## src/rtl/alu_pkg.sv

```systemverilog
// rtl/alu_pkg.sv - shared widths and FSM state encoding for the ALU issue controller
package alu_pkg;

   localparam int DATA_W = 8;
   localparam int OP_W   = 4;
   localparam int CNT_W  = 4;

   typedef enum logic [1:0] {
      ST_IDLE   = 2'd0,
      ST_SETTLE = 2'd1,
      ST_HOLD   = 2'd2
   } state_e;

endpackage

```

## src/rtl/alu_issue_ctrl_if.sv

```systemverilog
// rtl/alu_issue_ctrl_if.sv - request, ALU-side and result signals of the ALU issue controller
interface alu_issue_ctrl_if;
   import alu_pkg::*;

   logic              in_valid;
   logic              in_ready;
   logic [DATA_W-1:0] in_a;
   logic [DATA_W-1:0] in_b;
   logic [OP_W-1:0]   in_op;
   logic              in_cin;
   logic              in_bin;
   logic              in_use_acc;

   logic [DATA_W-1:0] alu_a;
   logic [DATA_W-1:0] alu_b;
   logic [OP_W-1:0]   alu_select;
   logic              alu_cin;
   logic              alu_bin;
   logic [DATA_W-1:0] alu_out;

   logic              res_valid;
   logic              res_ready;
   logic [DATA_W-1:0] res_data;
   logic [OP_W-1:0]   res_op;

   // slave is the controller; master is the requester/ALU/consumer side around it
   modport slave (
      input  in_valid, in_a, in_b, in_op, in_cin, in_bin, in_use_acc, alu_out, res_ready,
      output in_ready, alu_a, alu_b, alu_select, alu_cin, alu_bin, res_valid, res_data, res_op
   );

   modport master (
      output in_valid, in_a, in_b, in_op, in_cin, in_bin, in_use_acc, alu_out, res_ready,
      input  in_ready, alu_a, alu_b, alu_select, alu_cin, alu_bin, res_valid, res_data, res_op
   );

endinterface

```

## src/rtl/alu_issue_ctrl.sv

```systemverilog
// rtl/alu_issue_ctrl.sv - registers operands into an external ALU8, waits SETTLE_CYCLES, captures the result
module alu_issue_ctrl
   import alu_pkg::*;
#(
   parameter int SETTLE_CYCLES = 1
) (
   input  logic            clk,
   input  logic            rst_n,
   alu_issue_ctrl_if.slave bus
);

   localparam logic [CNT_W-1:0] CNT_LOAD = CNT_W'(SETTLE_CYCLES - 1);

   state_e            state_q;
   logic [CNT_W-1:0]  cnt_q;
   logic [DATA_W-1:0] acc_q;
   logic [DATA_W-1:0] alu_a_q;
   logic [DATA_W-1:0] alu_b_q;
   logic [OP_W-1:0]   alu_select_q;
   logic              alu_cin_q;
   logic              alu_bin_q;
   logic [DATA_W-1:0] res_data_q;
   logic [OP_W-1:0]   res_op_q;

   always_ff @(posedge clk) begin
      if (!rst_n) begin
         state_q      <= ST_IDLE;
         cnt_q        <= '0;
         acc_q        <= '0;
         alu_a_q      <= '0;
         alu_b_q      <= '0;
         alu_select_q <= '0;
         alu_cin_q    <= 1'b0;
         alu_bin_q    <= 1'b0;
         res_data_q   <= '0;
         res_op_q     <= '0;
      end else begin
         case (state_q)
            ST_IDLE: begin
               if (bus.in_valid) begin
                  alu_a_q      <= bus.in_use_acc ? acc_q : bus.in_a;
                  alu_b_q      <= bus.in_b;
                  alu_select_q <= bus.in_op;
                  alu_cin_q    <= bus.in_cin;
                  alu_bin_q    <= bus.in_bin;
                  cnt_q        <= CNT_LOAD;
                  state_q      <= ST_SETTLE;
               end
            end
            ST_SETTLE: begin
               // counter reaching zero marks the final settle cycle
               if (cnt_q == '0) begin
                  res_data_q <= bus.alu_out;
                  res_op_q   <= alu_select_q;
                  acc_q      <= bus.alu_out;
                  state_q    <= ST_HOLD;
               end else begin
                  cnt_q <= cnt_q - 1'b1;
               end
            end
            ST_HOLD: begin
               if (bus.res_ready) begin
                  state_q <= ST_IDLE;
               end
            end
            default: state_q <= ST_IDLE;
         endcase
      end
   end

   assign bus.in_ready   = (state_q == ST_IDLE);
   assign bus.res_valid  = (state_q == ST_HOLD);
   assign bus.alu_a      = alu_a_q;
   assign bus.alu_b      = alu_b_q;
   assign bus.alu_select = alu_select_q;
   assign bus.alu_cin    = alu_cin_q;
   assign bus.alu_bin    = alu_bin_q;
   assign bus.res_data   = res_data_q;
   assign bus.res_op     = res_op_q;

endmodule

```

## src/flat_wrapper.sv

```systemverilog
// flat-port wrapper written by rule: the top's interface ports become plain ports
module alu_issue_ctrl_flat import alu_pkg::*;
#(
   parameter int SETTLE_CYCLES = 1
)
  (clk, rst_n, bus_in_valid, bus_in_a, bus_in_b, bus_in_op, bus_in_cin, bus_in_bin, bus_in_use_acc, bus_alu_out, bus_res_ready, bus_in_ready, bus_alu_a, bus_alu_b, bus_alu_select, bus_alu_cin, bus_alu_bin, bus_res_valid, bus_res_data, bus_res_op);
  alu_issue_ctrl_if bus_i ();
  input  logic clk;
  input  logic rst_n;
  input wire logic [$bits(bus_i.in_valid)-1:0] bus_in_valid;
  input wire logic [$bits(bus_i.in_a)-1:0] bus_in_a;
  input wire logic [$bits(bus_i.in_b)-1:0] bus_in_b;
  input wire logic [$bits(bus_i.in_op)-1:0] bus_in_op;
  input wire logic [$bits(bus_i.in_cin)-1:0] bus_in_cin;
  input wire logic [$bits(bus_i.in_bin)-1:0] bus_in_bin;
  input wire logic [$bits(bus_i.in_use_acc)-1:0] bus_in_use_acc;
  input wire logic [$bits(bus_i.alu_out)-1:0] bus_alu_out;
  input wire logic [$bits(bus_i.res_ready)-1:0] bus_res_ready;
  output wire logic [$bits(bus_i.in_ready)-1:0] bus_in_ready;
  output wire logic [$bits(bus_i.alu_a)-1:0] bus_alu_a;
  output wire logic [$bits(bus_i.alu_b)-1:0] bus_alu_b;
  output wire logic [$bits(bus_i.alu_select)-1:0] bus_alu_select;
  output wire logic [$bits(bus_i.alu_cin)-1:0] bus_alu_cin;
  output wire logic [$bits(bus_i.alu_bin)-1:0] bus_alu_bin;
  output wire logic [$bits(bus_i.res_valid)-1:0] bus_res_valid;
  output wire logic [$bits(bus_i.res_data)-1:0] bus_res_data;
  output wire logic [$bits(bus_i.res_op)-1:0] bus_res_op;
  assign bus_i.in_valid = bus_in_valid;
  assign bus_i.in_a = bus_in_a;
  assign bus_i.in_b = bus_in_b;
  assign bus_i.in_op = bus_in_op;
  assign bus_i.in_cin = bus_in_cin;
  assign bus_i.in_bin = bus_in_bin;
  assign bus_i.in_use_acc = bus_in_use_acc;
  assign bus_i.alu_out = bus_alu_out;
  assign bus_i.res_ready = bus_res_ready;
  assign bus_in_ready = bus_i.in_ready;
  assign bus_alu_a = bus_i.alu_a;
  assign bus_alu_b = bus_i.alu_b;
  assign bus_alu_select = bus_i.alu_select;
  assign bus_alu_cin = bus_i.alu_cin;
  assign bus_alu_bin = bus_i.alu_bin;
  assign bus_res_valid = bus_i.res_valid;
  assign bus_res_data = bus_i.res_data;
  assign bus_res_op = bus_i.res_op;
  alu_issue_ctrl #(.SETTLE_CYCLES(SETTLE_CYCLES)) u_core (.clk(clk), .rst_n(rst_n), .bus(bus_i));
endmodule
```

## config.mk

```make
export PLATFORM = ihp-sg13g2
export DESIGN_NAME = alu_issue_ctrl_flat
export DESIGN_NICKNAME = d
export VERILOG_FILES = /design/src/rtl/alu_pkg.sv /design/src/rtl/alu_issue_ctrl_if.sv /design/src/rtl/alu_issue_ctrl.sv /design/src/flat_wrapper.sv
export SDC_FILE = /design/constraint.sdc
export NUM_CORES = 1
export LEC_CHECK = 0
export BUFFER_PORTS_ARGS = -buffer_cell sg13g2_buf_2
export CAP_MARGIN = 25
export CORE_MARGIN = 20
export CORE_UTILIZATION = 39
export CTS_CLUSTER_DIAMETER = 200
export DETAILED_ROUTE_END_ITERATION = 16
export GPL_ROUTABILITY_DRIVEN = 0
export GPL_TIMING_DRIVEN = 0
export REMOVE_ABC_BUFFERS = 1
export SLEW_MARGIN = 30
export SYNTH_ARGS = -nofsm -noshare
export SYNTH_HDL_FRONTEND = slang
export SYNTH_SLANG_ARGS = --single-unit
```

## constraint.sdc

```tcl
create_clock -name clk -period 1.25 [get_ports clk]
set_clock_uncertainty 0.05 [all_clocks]
set_input_delay 0.125 -clock clk [delete_from_list [all_inputs] [get_ports clk]]
set_output_delay 0.125 -clock clk [all_outputs]
set_load 0.05 [all_outputs]
```

# Word-level counts from Yosys, hierarchy flattened
# Cells that the tools add are included.
[word_totals]
word_cells = 31
ff_bits = 40
input_bits = 35
out_inout_bits = 36
[op_classes]
reduce_logical = 7
eq_ne = 6
n_mux = 8
add_sub_neg = 1
[op_table]
columns = ["cell", "count"]
rows = [
  ["4-bit 2-to-1 mux", 2],
  ["8-bit 2-to-1 mux", 1],
  ["4-bit case mux with 2 select lines", 1],
  ["2-bit 2-to-1 mux", 3],
  ["2-bit != test, second input constant", 3],
  ["2-bit case mux with 3 select lines", 1],
  ["3-bit AND reduction", 2],
  ["4-bit logical NOT", 1],
  ["2-bit AND reduction", 2],
  ["4-bit by 1-bit subtractor with 4-bit output, second input constant", 1],
  ["2-bit by 1-bit equality test with 1-bit output, second input constant", 1],
  ["2-bit equality test, second input constant", 1],
  ["2-bit logical NOT", 1],
  ["2-bit by 1-bit != test with 1-bit output, second input constant", 1],
  ["2-bit nonzero test", 1],
]

# Longest topological paths before layout
# Gate-level depths: netlist of run 1.
[depth]
word_depth = 3
mapped_depth = 6
ltp_nobuf = 4

# Worst setup path after synthesis of run 1
# Ideal clock, no wire load.
[synth_path]
kind = "reg2reg"
startpoint = "register u_core.state_q[0]"
endpoint = "register u_core.state_q[1]"
n_path_buf = 1
arrival_time_ps = 795
t_required_ps = 1074
slack_ps = 279
period_less_slack_ps = 971
path_stages_with_launch = 5
setup_ps = 126
cell_sequence = "dfrbpq_1 buf_8 nor2b_1 nand2b_1 a21oi_1"
[synth_between]
elab_chain_cells = 3
elab_cells_between_ends = 8
classes_between = "eq/ne: 5; mux: 1; reduce/logical: 2"
[synth_rtl]
columns = ["item", "line", "text"]
rows = [
  ["from (decl)", "alu_issue_ctrl.sv:14", "state_e state_q;"],
  ["from (signal assigned)", "alu_issue_ctrl.sv:27", "state_q <= ST_IDLE;"],
  ["from (signal assigned)", "alu_issue_ctrl.sv:47", "state_q <= ST_SETTLE;"],
  ["from (signal assigned)", "alu_issue_ctrl.sv:56", "state_q <= ST_HOLD;"],
  ["2-bit equality test *", "--", ""],
  ["net bus_res_valid", "flat_wrapper.sv:25", "output wire logic [$bits(bus_i.res_valid)-1:0] bus_res_valid;"],
  ["2-bit != test (no line)", "--", ""],
  ["3-bit AND reduction (no line)", "--", ""],
]
# Mark *: on every way through the listed nets, which the timed path passes. The rest lies on a longest branch.
# A chain may end at the register's enable or synchronous reset.

# Worst setup path after layout of run 1
[layout_path]
startpoint = "register u_core.state_q[0]"
endpoint = "output bus_in_ready"
[layout_between]
elab_chain_cells = 1
[layout_rtl]
columns = ["item", "line", "text"]
rows = [
  ["2-bit logical NOT", "alu_issue_ctrl.sv:71", "assign bus.in_ready = (state_q == ST_IDLE);"],
  ["to (decl)", "flat_wrapper.sv:19", "output wire logic [$bits(bus_i.in_ready)-1:0] bus_in_ready;"],
]
# Every way passes these cells.

==> results of run 1 <==
-- cells in the mapped netlist (all sizes together) (2+ instances only) --
| master | instances | area share [%] |
|---|---|---|
| nand3 | 17 | 4.2 |
| nand2b | 2 | 0.49 |
| or2 | 2 | 0.49 |
| and2 | 25 | 6.1 |
| inv | 3 | 0.49 |
| o21ai | 15 | 3.7 |
| a21oi | 25 | 6.1 |
| nor2 | 3 | 0.69 |
| nand2 | 2 | 0.39 |
| nor3 | 18 | 4.6 |
| nor2b | 3 | 0.73 |
| buf | 19 | 6.5 |
| mux2 | 20 | 9.9 |
| dfrbpq | 40 | 53 |
| nand3b | 2 | 0.69 |
-- final cells by class --
cell class | count | area share (%)
timing repair buffer | 101 | 18.9
inverter | 3 | 0.455
clock buffer | 9 | 2.73
tie | 40 | 6.06
multi-input combinational | 139 | 30.9
sequential | 40 | 41.0
-- through the flow --
step | power, W | cells
2_1_floorplan | 0.00226 | 222
3_3_place_gp | 0.00245 | 292
3_5_place_dp | 0.00249 | 323
4_1_cts | 0.00307 | 331
5_1_grt | 0.00316 | 332
6_report | 0.00304 | 332
-- routing by layer --
metal / global-route usage, % / vias up / part of all wire [%]
Metal5: 0 / - / 0
Metal4: 0 / 0 / 0.34
Metal3: 9.68 / 12 / 45
Metal2: 15.8 / 747 / 55
Metal1: - / 954 / -
-- power breakdown --
part	internal [W]	total [W]	switching, W
clock	0.000264	0.000549	0.000285
sequential	0.00185	0.00189	0.0000379
combinational	0.000228	0.000601	0.000372
-- critical path: stages (launching register included) --
cell	delay, ns
dfrbpq_2	0.20
buf_8	0.08
or2_2	0.14
buf_4	0.11
inv_4	0.05
buf_8	0.08
buf_4	0.12
-- cell families after synthesis --
group                  Yosys count  share of synthesized area, %
buffers and inverters           22                          7.01
AO/OA/AOI/OAI                   42                          10.5
AND/OR/NAND/NOR                 77                          19.4
other                            1                         0.196
multiplexers                    20                          9.95
flip-flops                      40                          52.9
-- sequential cells by signal, summed over array words and instances (netlist names) --
name                   flops
u_core.acc_q               8
u_core.bus.alu_a           8
u_core.bus.alu_b           8
u_core.bus.alu_bin         1
u_core.bus.alu_cin         1
u_core.bus.alu_select      4
u_core.bus.res_op          4
u_core.cnt_q               4
u_core.state_q             2
-- worst max-delay path by stage --
| stage | startpoint | slack, ns | cells past startpoint | to |
|---|---|---|---|---|
| final | u_core.state_q[0]$_SDFFE_PN0P_ | 0.08 | 6 | bus_in_ready |
| after global routing | u_core.state_q[0]$_SDFFE_PN0P_ | 0.004 | 6 | bus_in_ready |
| after CTS | u_core.state_q[0]$_SDFFE_PN0P_ | 0.04 | 6 | bus_in_ready |
| after detailed placement | u_core.state_q[0]$_SDFFE_PN0P_ | -0.36 | 9 | u_core.cnt_q[2]$_SDFFE_PN0P_ |
| after global placement | u_core.state_q[0]$_SDFFE_PN0P_ | -0.41 | 4 | u_core.cnt_q[1]$_SDFFE_PN0P_ |
| after floorplan | u_core.state_q[0]$_SDFFE_PN0P_ | -0.09 | 4 | u_core.cnt_q[1]$_SDFFE_PN0P_ |
-- repair_timing --
item / CTS / global route
pin swaps: 1 / 0
setup buffers: 1 / 1
setup endpoints to repair: 26 / 5
resized for setup: 10 / 0
==> reports/metrics.yaml, run 1 <==
outcome:
  outcome: "finished, final reports clean"
timing:
  slew_violations: 0
  hold_viol_final: 0
  fin_ws_ns: 0.0769
  setup-tns-final_ns: 0
  hold_ws_ns: 0.0172
  fmax_mhz: 852
  setup_violations: 0
  max_slew.worst_pin.slew_ns: 0.261
  rsz0062_at_grt: "no"
  finalCritPeriodShare_pct: 93.8
  max_slew_margin_pct: 89.6
  period_needed_ns: 1.17
  fanout_violations: 0
floorplan:
  core_area_um2: 9160
  ioPinCount: 71
  die-height_um: 137
  die_w_um: 137
  num_tap_cells: 0
  die_area_um2: 18900
  row_count: 25
  start_util_pct: 40.4
setup_path:
  required_ns: 1.08
  worst_setup_path_start_kind: "register"
  reg2reg_depth: 7
  r2r-end: "u_core.bus.alu_a[6]$_SDFFE_PN0P_"
  end_kind: "primary output"
  reg2reg_from: "u_core.state_q[0]$_SDFFE_PN0P_"
  cp_max_fo: 8
  critPathKind: "register to primary output"
  worstPathArrival_ns: 1.00
  r2r_setup_slack_ns: 0.11
hold_path:
  min_from: "bus_in_bin"
  hold_depth: 3
  hp-class: "input port to register"
  whs_endpoint: "u_core.bus.alu_bin$_SDFFE_PN0P_"
routing:
  ant_nets: 0
  dr_wl_metal3_mm: 3.72
  wl_per_cell_um: 25.0
  drt_wl_total_mm: 8.28
  drc_errors: 0
  wl_metal2_mm: 4.53
  drtPass1Iterations: 4
  vias_per_cell: 5.16
  drtIter0Drc: 64
  vias: 1713
  metal4_length_um: 28
cells_and_area:
  final_common_cell: "buf_2"
  seqCellArea_um2: 1960
  final_cell_area_um2: 4790
  drive_gt1_share_pct: 27.1
  layout_common_cells: "buf_2 (69), tiehi (40), dfrbpq_1 (39), buf_1 (28)"
  fillers: 548
  area_growth_pct: 29.3
  fin_nets: 369
  final_util_pct: 52.3
  multi_input_area_um2: 1480
  n_antenna_cell: 0
global_route:
  gr-total-overflow: 0
  antenna_found_initial: 0
  grt_pass1_wl_mm: 12.9
  grt_use_total_pct: 6.18
  grt_pass1_vias: 1903
  grt_max_degree: 9
clock_tree:
  cts_root_buf: "buf_4"
  clkTransAtPathRegs_ns: 0.04
  cts_max_path_buffers: 2
  cts.sinks: 40
  numCtsBuffers: 9
  htree_levels: 3
  clkLatencyLatePin_ns: 0.23
  postCtsHoldBufs: 0
  cts_tree: "built"
synth:
  syn-cell-area_um2: 3700
  avgSynthCellArea_um2: 18.3
  synth_warnings: 1
  ys_ff_latch: 40
  yosys_most_used_dff: "dfrbpq_1"
  syn_inst: 202
  yosysSeqAreaShare_pct: 52.9
  synth_cell_types: 29
placement:
  dpl.hpwl_mm: 6.64
  io_buffer_count: 70
  placed_cell_area_um2: 4600
  pre_cts_slack_ns: -0.364
pwr:
  power_density_nw_per_um2: 635
  vdd_ir_drop_max_mv: 4.58
  leakage_nw: 295
job:
  maxCapViolCount: 0
No activity file was read; power rests on OpenSTA's default activity.
==> inputs of run 2 (changes only) <==
- RECOVER_POWER: unset -> 25
==> run 2 against run 1 <==
Sequential power about the same. Cell count stayed put. Clock-buffer cell count unchanged. Non-clock buffer count did not move. Register-to-register slack about the same. Largest power group unchanged.
==> reports/metrics.yaml, run 2 (synthesis results as in run 1) <==
routing:
  wl_per_cell_um: 24.8
  vias: 1714
  vias_per_cell: 5.16
  drtIter0Drc: 69
  drc_errors: 0
  drt_wl_total_mm: 8.24
  drtPass1Iterations: 4
  ant_nets: 0
hold_path:
  hp-class: "input port to register"
setup_path:
  cp_num_buf_inv: 5
  slowest_stage: "dfrbpq_2"
  cp_slowest_stage_delay_ns: 0.20
  worstPathArrival_ns: 1.00
  path_cells: "buf_8 > or2_2 > buf_4 > inv_4 > buf_8 > buf_4"
  worst_setup_path_start_kind: "register"
  crit_family: "buffers and inverters"
  required_ns: 1.08
  end_kind: "primary output"
  critPathKind: "register to primary output"
  cp_max_fo: 8
  r2r_setup_slack_ns: 0.10
floorplan:
  start_util_pct: 40.4
  die-height_um: 137
  core_area_um2: 9160
  die_area_um2: 18900
  num_tap_cells: 0
  row_count: 25
  die_w_um: 137
  ioPinCount: 71
cells_and_area:
  fin_nets: 369
  seqCellArea_um2: 1960
  fillers: 549
  multi_input_area_um2: 1480
  n_antenna_cell: 0
  drive_gt1_share_pct: 21.7
  final_common_cell: "buf_2"
  layout_common_cells: "buf_2 (51), buf_1 (46), tiehi (40), dfrbpq_1 (39)"
  final_cell_area_um2: 4760
  area_growth_pct: 28.4
timing:
  setup-tns-final_ns: 0
  slew_violations: 0
  max_slew_margin_pct: 89.5
  fanout_violations: 0
  setup_violations: 0
  finalCritPeriodShare_pct: 93.8
  period_needed_ns: 1.17
  rsz0062_at_grt: "no"
  max_slew.worst_pin.slew_ns: 0.262
  fmax_mhz: 853
  hold_viol_final: 0
clock_tree:
  cts.sinks: 40
  htree_levels: 3
  cts_tree: "built"
  clkLatencyLatePin_ns: 0.23
  cts_max_path_buffers: 2
  cts_root_buf: "buf_4"
  numCtsBuffers: 9
  clkTransAtPathRegs_ns: 0.04
  postCtsHoldBufs: 0
outcome:
  outcome: "finished, final reports clean"
global_route:
  grt_pass1_wl_mm: 12.9
  antenna_found_initial: 0
  grt_use_total_pct: 6.18
  grt_max_degree: 9
  grt_pass1_vias: 1903
  gr-total-overflow: 0
pwr:
  vdd_ir_drop_max_mv: 4.57
  clkPwrFrac_pct: 18.1
  power_density_nw_per_um2: 637
  swShare_pct: 22.9
  p_switching_w: 0.000694
  p_int_w: 0.00234
  comb_power_share_pct: 19.5
  leakage_nw: 295
  pwr-share-seq_pct: 62.4
job:
  maxCapViolCount: 0
placement:
  placed_cell_area_um2: 4600
  io_buffer_count: 70
  dpl.hpwl_mm: 6.64
## run 2: cell count changes in the layout (fill, tap and decap cells not counted)
cell and delta:
buf_2 -18, buf_1 +18
## run 2: final timing paths
| kind | startpoint | to | cells after the start |
|---|---|---|---|
| min | bus_in_bin | u_core.bus.alu_bin$_SDFFE_PN0P_ | 3 |
| min reg2reg | u_core.bus.alu_a[4]$_SDFFE_PN0P_ | u_core.bus.alu_a[4]$_SDFFE_PN0P_ | 2 |
| max reg2reg | u_core.state_q[0]$_SDFFE_PN0P_ | u_core.bus.alu_b[4]$_SDFFE_PN0P_ | 7 |
| max | u_core.state_q[0]$_SDFFE_PN0P_ | bus_in_ready | 6 |
## run 2: routing by layer
metal   vias up  wire [um]  global-route usage, %
Metal1      955          -                      -
Metal4        0         25                      0
Metal3       11       3720                   9.68
Metal2      748       4490                   15.8
Metal5        -          0                      0
## run 2: through the flow
stage / worst slack [ns] / util [%] / cells / hold WS, ns / total power (W)
6_report: 0.0781 / 51.9 / 332 / 0.0177 / 0.00303
4_1_cts: 0.0354 / 52.2 / 331 / 0.0102 / 0.00307
2_1_floorplan: -0.0934 / - / 222 / 0.183 / 0.00226
3_5_place_dp: -0.364 / 50.3 / 323 / 0.234 / 0.00249
5_1_grt: 0.00386 / 51.9 / 332 / 0.00457 / 0.00315
3_3_place_gp: -0.413 / 47.8 / 292 / 0.230 / 0.00245
## run 2: power by group through the flow
stage | sequential, W | clock, W | combinational [W]
2_1_floorplan | 0.00205 | 0 | 0.000218
3_3_place_gp | 0.00191 | 0 | 0.000534
3_5_place_dp | 0.00191 | 0 | 0.000579
4_1_cts | 0.00189 | 0.000567 | 0.000604
5_1_grt | 0.00190 | 0.000613 | 0.000643
6_report | 0.00189 | 0.000548 | 0.000591
## run 2: worst min-delay path, delay by kind of cell
kind,cells,cell delay [ns]
buffers and inverters,1,0.06
AOI/OAI and AO/OA,1,0.05
and+or+nand+nor,1,0.03
## run 2: area by class of cell
| cell class | count | share of cell area [%] |
|---|---|---|
| Clock buffer | 9 | 2.75 |
| Sequential cell | 40 | 41.2 |
| Inverter | 3 | 0.458 |
| Tie cell | 40 | 6.10 |
| Timing Repair Buffer | 101 | 18.4 |
| Multi-Input combinational cell | 139 | 31.1 |
## run 2: what timing repair did
action                                  CTS  global route
endpoints found under the setup margin   26             5
setup buffers                             1             1
pin swaps                                 1             0
gates cloned                              0             0
resized for setup                        10             0
==> inputs of run 3 (changes only) <==
- CAP_MARGIN: 25 -> unset
- CORE_ASPECT_RATIO: unset -> 0.7
- GPL_TIMING_DRIVEN: 0 -> unset
==> run 3 against run 2 <==
Global-route usage fell by 0.49 points. Routed wire length decreased by 7.6%. Highest routed layer unchanged. Die area up 0.66%. Largest power group unchanged. Largest cell class unchanged. Register-to-register slack better by 0.04 ns. First-iteration DRC count is 45% lower. Hold slack better by 0.00096 ns. Clock power down 2%. Cell count fell by 3.0%. Clock-buffer cell count unchanged. Setup slack better by 0.051 ns.
==> reports/metrics.yaml, run 3 (synthesis results as in run 1) <==
floorplan:
  die_area_um2: 19000
  core_area_um2: 8780
  die_w_um: 156
  die-height_um: 122
  row_count: 20
  start_util_pct: 42.2
  num_tap_cells: 0
  ioPinCount: 71
setup_path:
  required_ns: 1.08
  crit_family: "buffers and inverters"
  end_kind: "primary output"
  worst-path-stages: 4
  cp_slowest_stage_delay_ns: 0.21
  critPathKind: "register to primary output"
  cp_max_fo: 8
  reg2reg_depth: 4
  worst_setup_path_start_kind: "register"
  cp_num_buf_inv: 3
  reg2reg_from: "u_core.cnt_q[1]$_SDFFE_PN0P_"
  slowest_stage: "dfrbpq_1"
  path_cells: "or2_1 > inv_2 > buf_2 > buf_4"
  worstPathArrival_ns: 0.95
  r2r_setup_slack_ns: 0.14
  r2r-end: "u_core.acc_q[0]$_SDFFE_PN0P_"
timing:
  max_slew_margin_pct: 90.2
  finalCritPeriodShare_pct: 89.7
  max_slew.worst_pin.slew_ns: 0.246
  hold_viol_final: 0
  slew_violations: 0
  fmax_mhz: 892
  setup-tns-final_ns: 0
  rsz0062_at_grt: "no"
  fanout_violations: 0
  period_needed_ns: 1.12
  fin_ws_ns: 0.129
  setup_violations: 0
pwr:
  p_switching_w: 0.000668
  comb_power_share_pct: 18.4
  p_int_w: 0.00231
  clkPwrFrac_pct: 18.0
  power_density_nw_per_um2: 642
  swShare_pct: 22.4
  pwr-share-seq_pct: 63.6
  vdd_ir_drop_max_mv: 4.27
  leakage_nw: 275
clock_tree:
  numCtsBuffers: 9
  htree_levels: 3
  cts_root_buf: "buf_4"
  clkTransAtPathRegs_ns: 0.05
  clkLatencyLatePin_ns: 0.23
  cts_max_path_buffers: 2
  cts.sinks: 40
  cts_setup_buffers: 0
  cts_tree: "built"
placement:
  pre_cts_slack_ns: 0.156
  io_buffer_count: 70
  dpl.hpwl_mm: 6.32
cells_and_area:
  multi_input_area_um2: 1480
  final_common_cell: "buf_2"
  drive_gt1_share_pct: 21.4
  area_growth_pct: 25.3
  fin_nets: 359
  fillers: 538
  n_antenna_cell: 0
  layout_common_cells: "buf_2 (53), dfrbpq_1 (40), tiehi (40), buf_1 (37)"
  seqCellArea_um2: 1960
global_route:
  grt_pass1_wl_mm: 11.9
  gr-total-overflow: 0
  grt_pass1_vias: 1887
  grt_max_degree: 9
  antenna_found_initial: 0
  grt_use_total_pct: 5.69
routing:
  vias: 1684
  vias_per_cell: 5.23
  drc_errors: 0
  wl_per_cell_um: 23.6
  drtIter0Drc: 38
  drt_wl_total_mm: 7.61
  drtPass1Iterations: 5
  ant_nets: 0
hold_path:
  whs_endpoint: "u_core.bus.alu_b[0]$_SDFFE_PN0P_"
  hp-class: "input port to register"
  min_from: "bus_in_b[0]"
  hold_depth: 3
job:
  maxCapViolCount: 0
outcome:
  outcome: "finished, final reports clean"
[run 3: cell types whose count changed in the layout (fill, tap and decap cells not counted), sizes merged]
cell,change
buf,-10
[run 3: repair_timing]
| item | CTS | global route |
|---|---|---|
| hold buffers | 0 | 0 |
| gates resized for setup | 0 | 2 |
| endpoints found under the setup margin | 0 | 1 |
[run 3: power by group through the flow]
stage                     logic, W  registers [W]  clock network (W)
after floorplan           0.000218        0.00205                  0
after CTS                 0.000560        0.00190           0.000556
final                     0.000547        0.00189           0.000537
after detailed placement  0.000559        0.00192                  0
after global placement    0.000555        0.00191                  0
after global routing      0.000593        0.00190           0.000594
[run 3: area by class of cell]
cell class,count,area share (%)
Timing Repair Buffer,91,16.5
Clock buffer,9,2.82
Inverter,3,0.391
Multi-Input combinational cell,139,31.8
Sequential cell,40,42.2
Tie cell,40,6.26
[run 3: stage by stage]
step	utilization, %	total power [W]	area (um^2)	hold WS, ns	std cells
after floorplan	-	0.00226	3740	0.183	222
after global placement	51.7	0.00247	4540	0.231	313
after detailed placement	51.7	0.00248	4540	0.236	313
after CTS	53.1	0.00301	4670	0.0101	322
after global routing	52.8	0.00309	4640	0.00488	322
final	52.8	0.00298	4640	0.0187	322
[run 3: worst max-delay path by stage]
stage	end	slack, ns	startpoint
after floorplan	u_core.cnt_q[1]$_SDFFE_PN0P_	-0.09	u_core.state_q[0]$_SDFFE_PN0P_
after global placement	u_core.acc_q[0]$_SDFFE_PN0P_	0.21	u_core.cnt_q[1]$_SDFFE_PN0P_
after detailed placement	u_core.acc_q[5]$_SDFFE_PN0P_	0.16	u_core.cnt_q[1]$_SDFFE_PN0P_
final	bus_in_ready	0.13	u_core.state_q[1]$_SDFFE_PN0P_
after CTS	bus_in_ready	0.02	u_core.state_q[0]$_SDFFE_PN0P_
after global routing	bus_in_ready	0.05	u_core.state_q[0]$_SDFFE_PN0P_
[run 3: routing by layer]
metal / up-vias / routed length [um] / GRT usage (%)
Metal1: 937 / - / -
Metal2: 732 / 3630 / 12.4
Metal3: 15 / 3930 / 10.6
Metal4: 0 / 49 / 0
Metal5: - / 0 / 0
[run 3: tightest hold or removal path, cell delays in order]
cell,delay [ns]
buf_2,0.06
nand3_1,0.03
a21oi_1,0.05
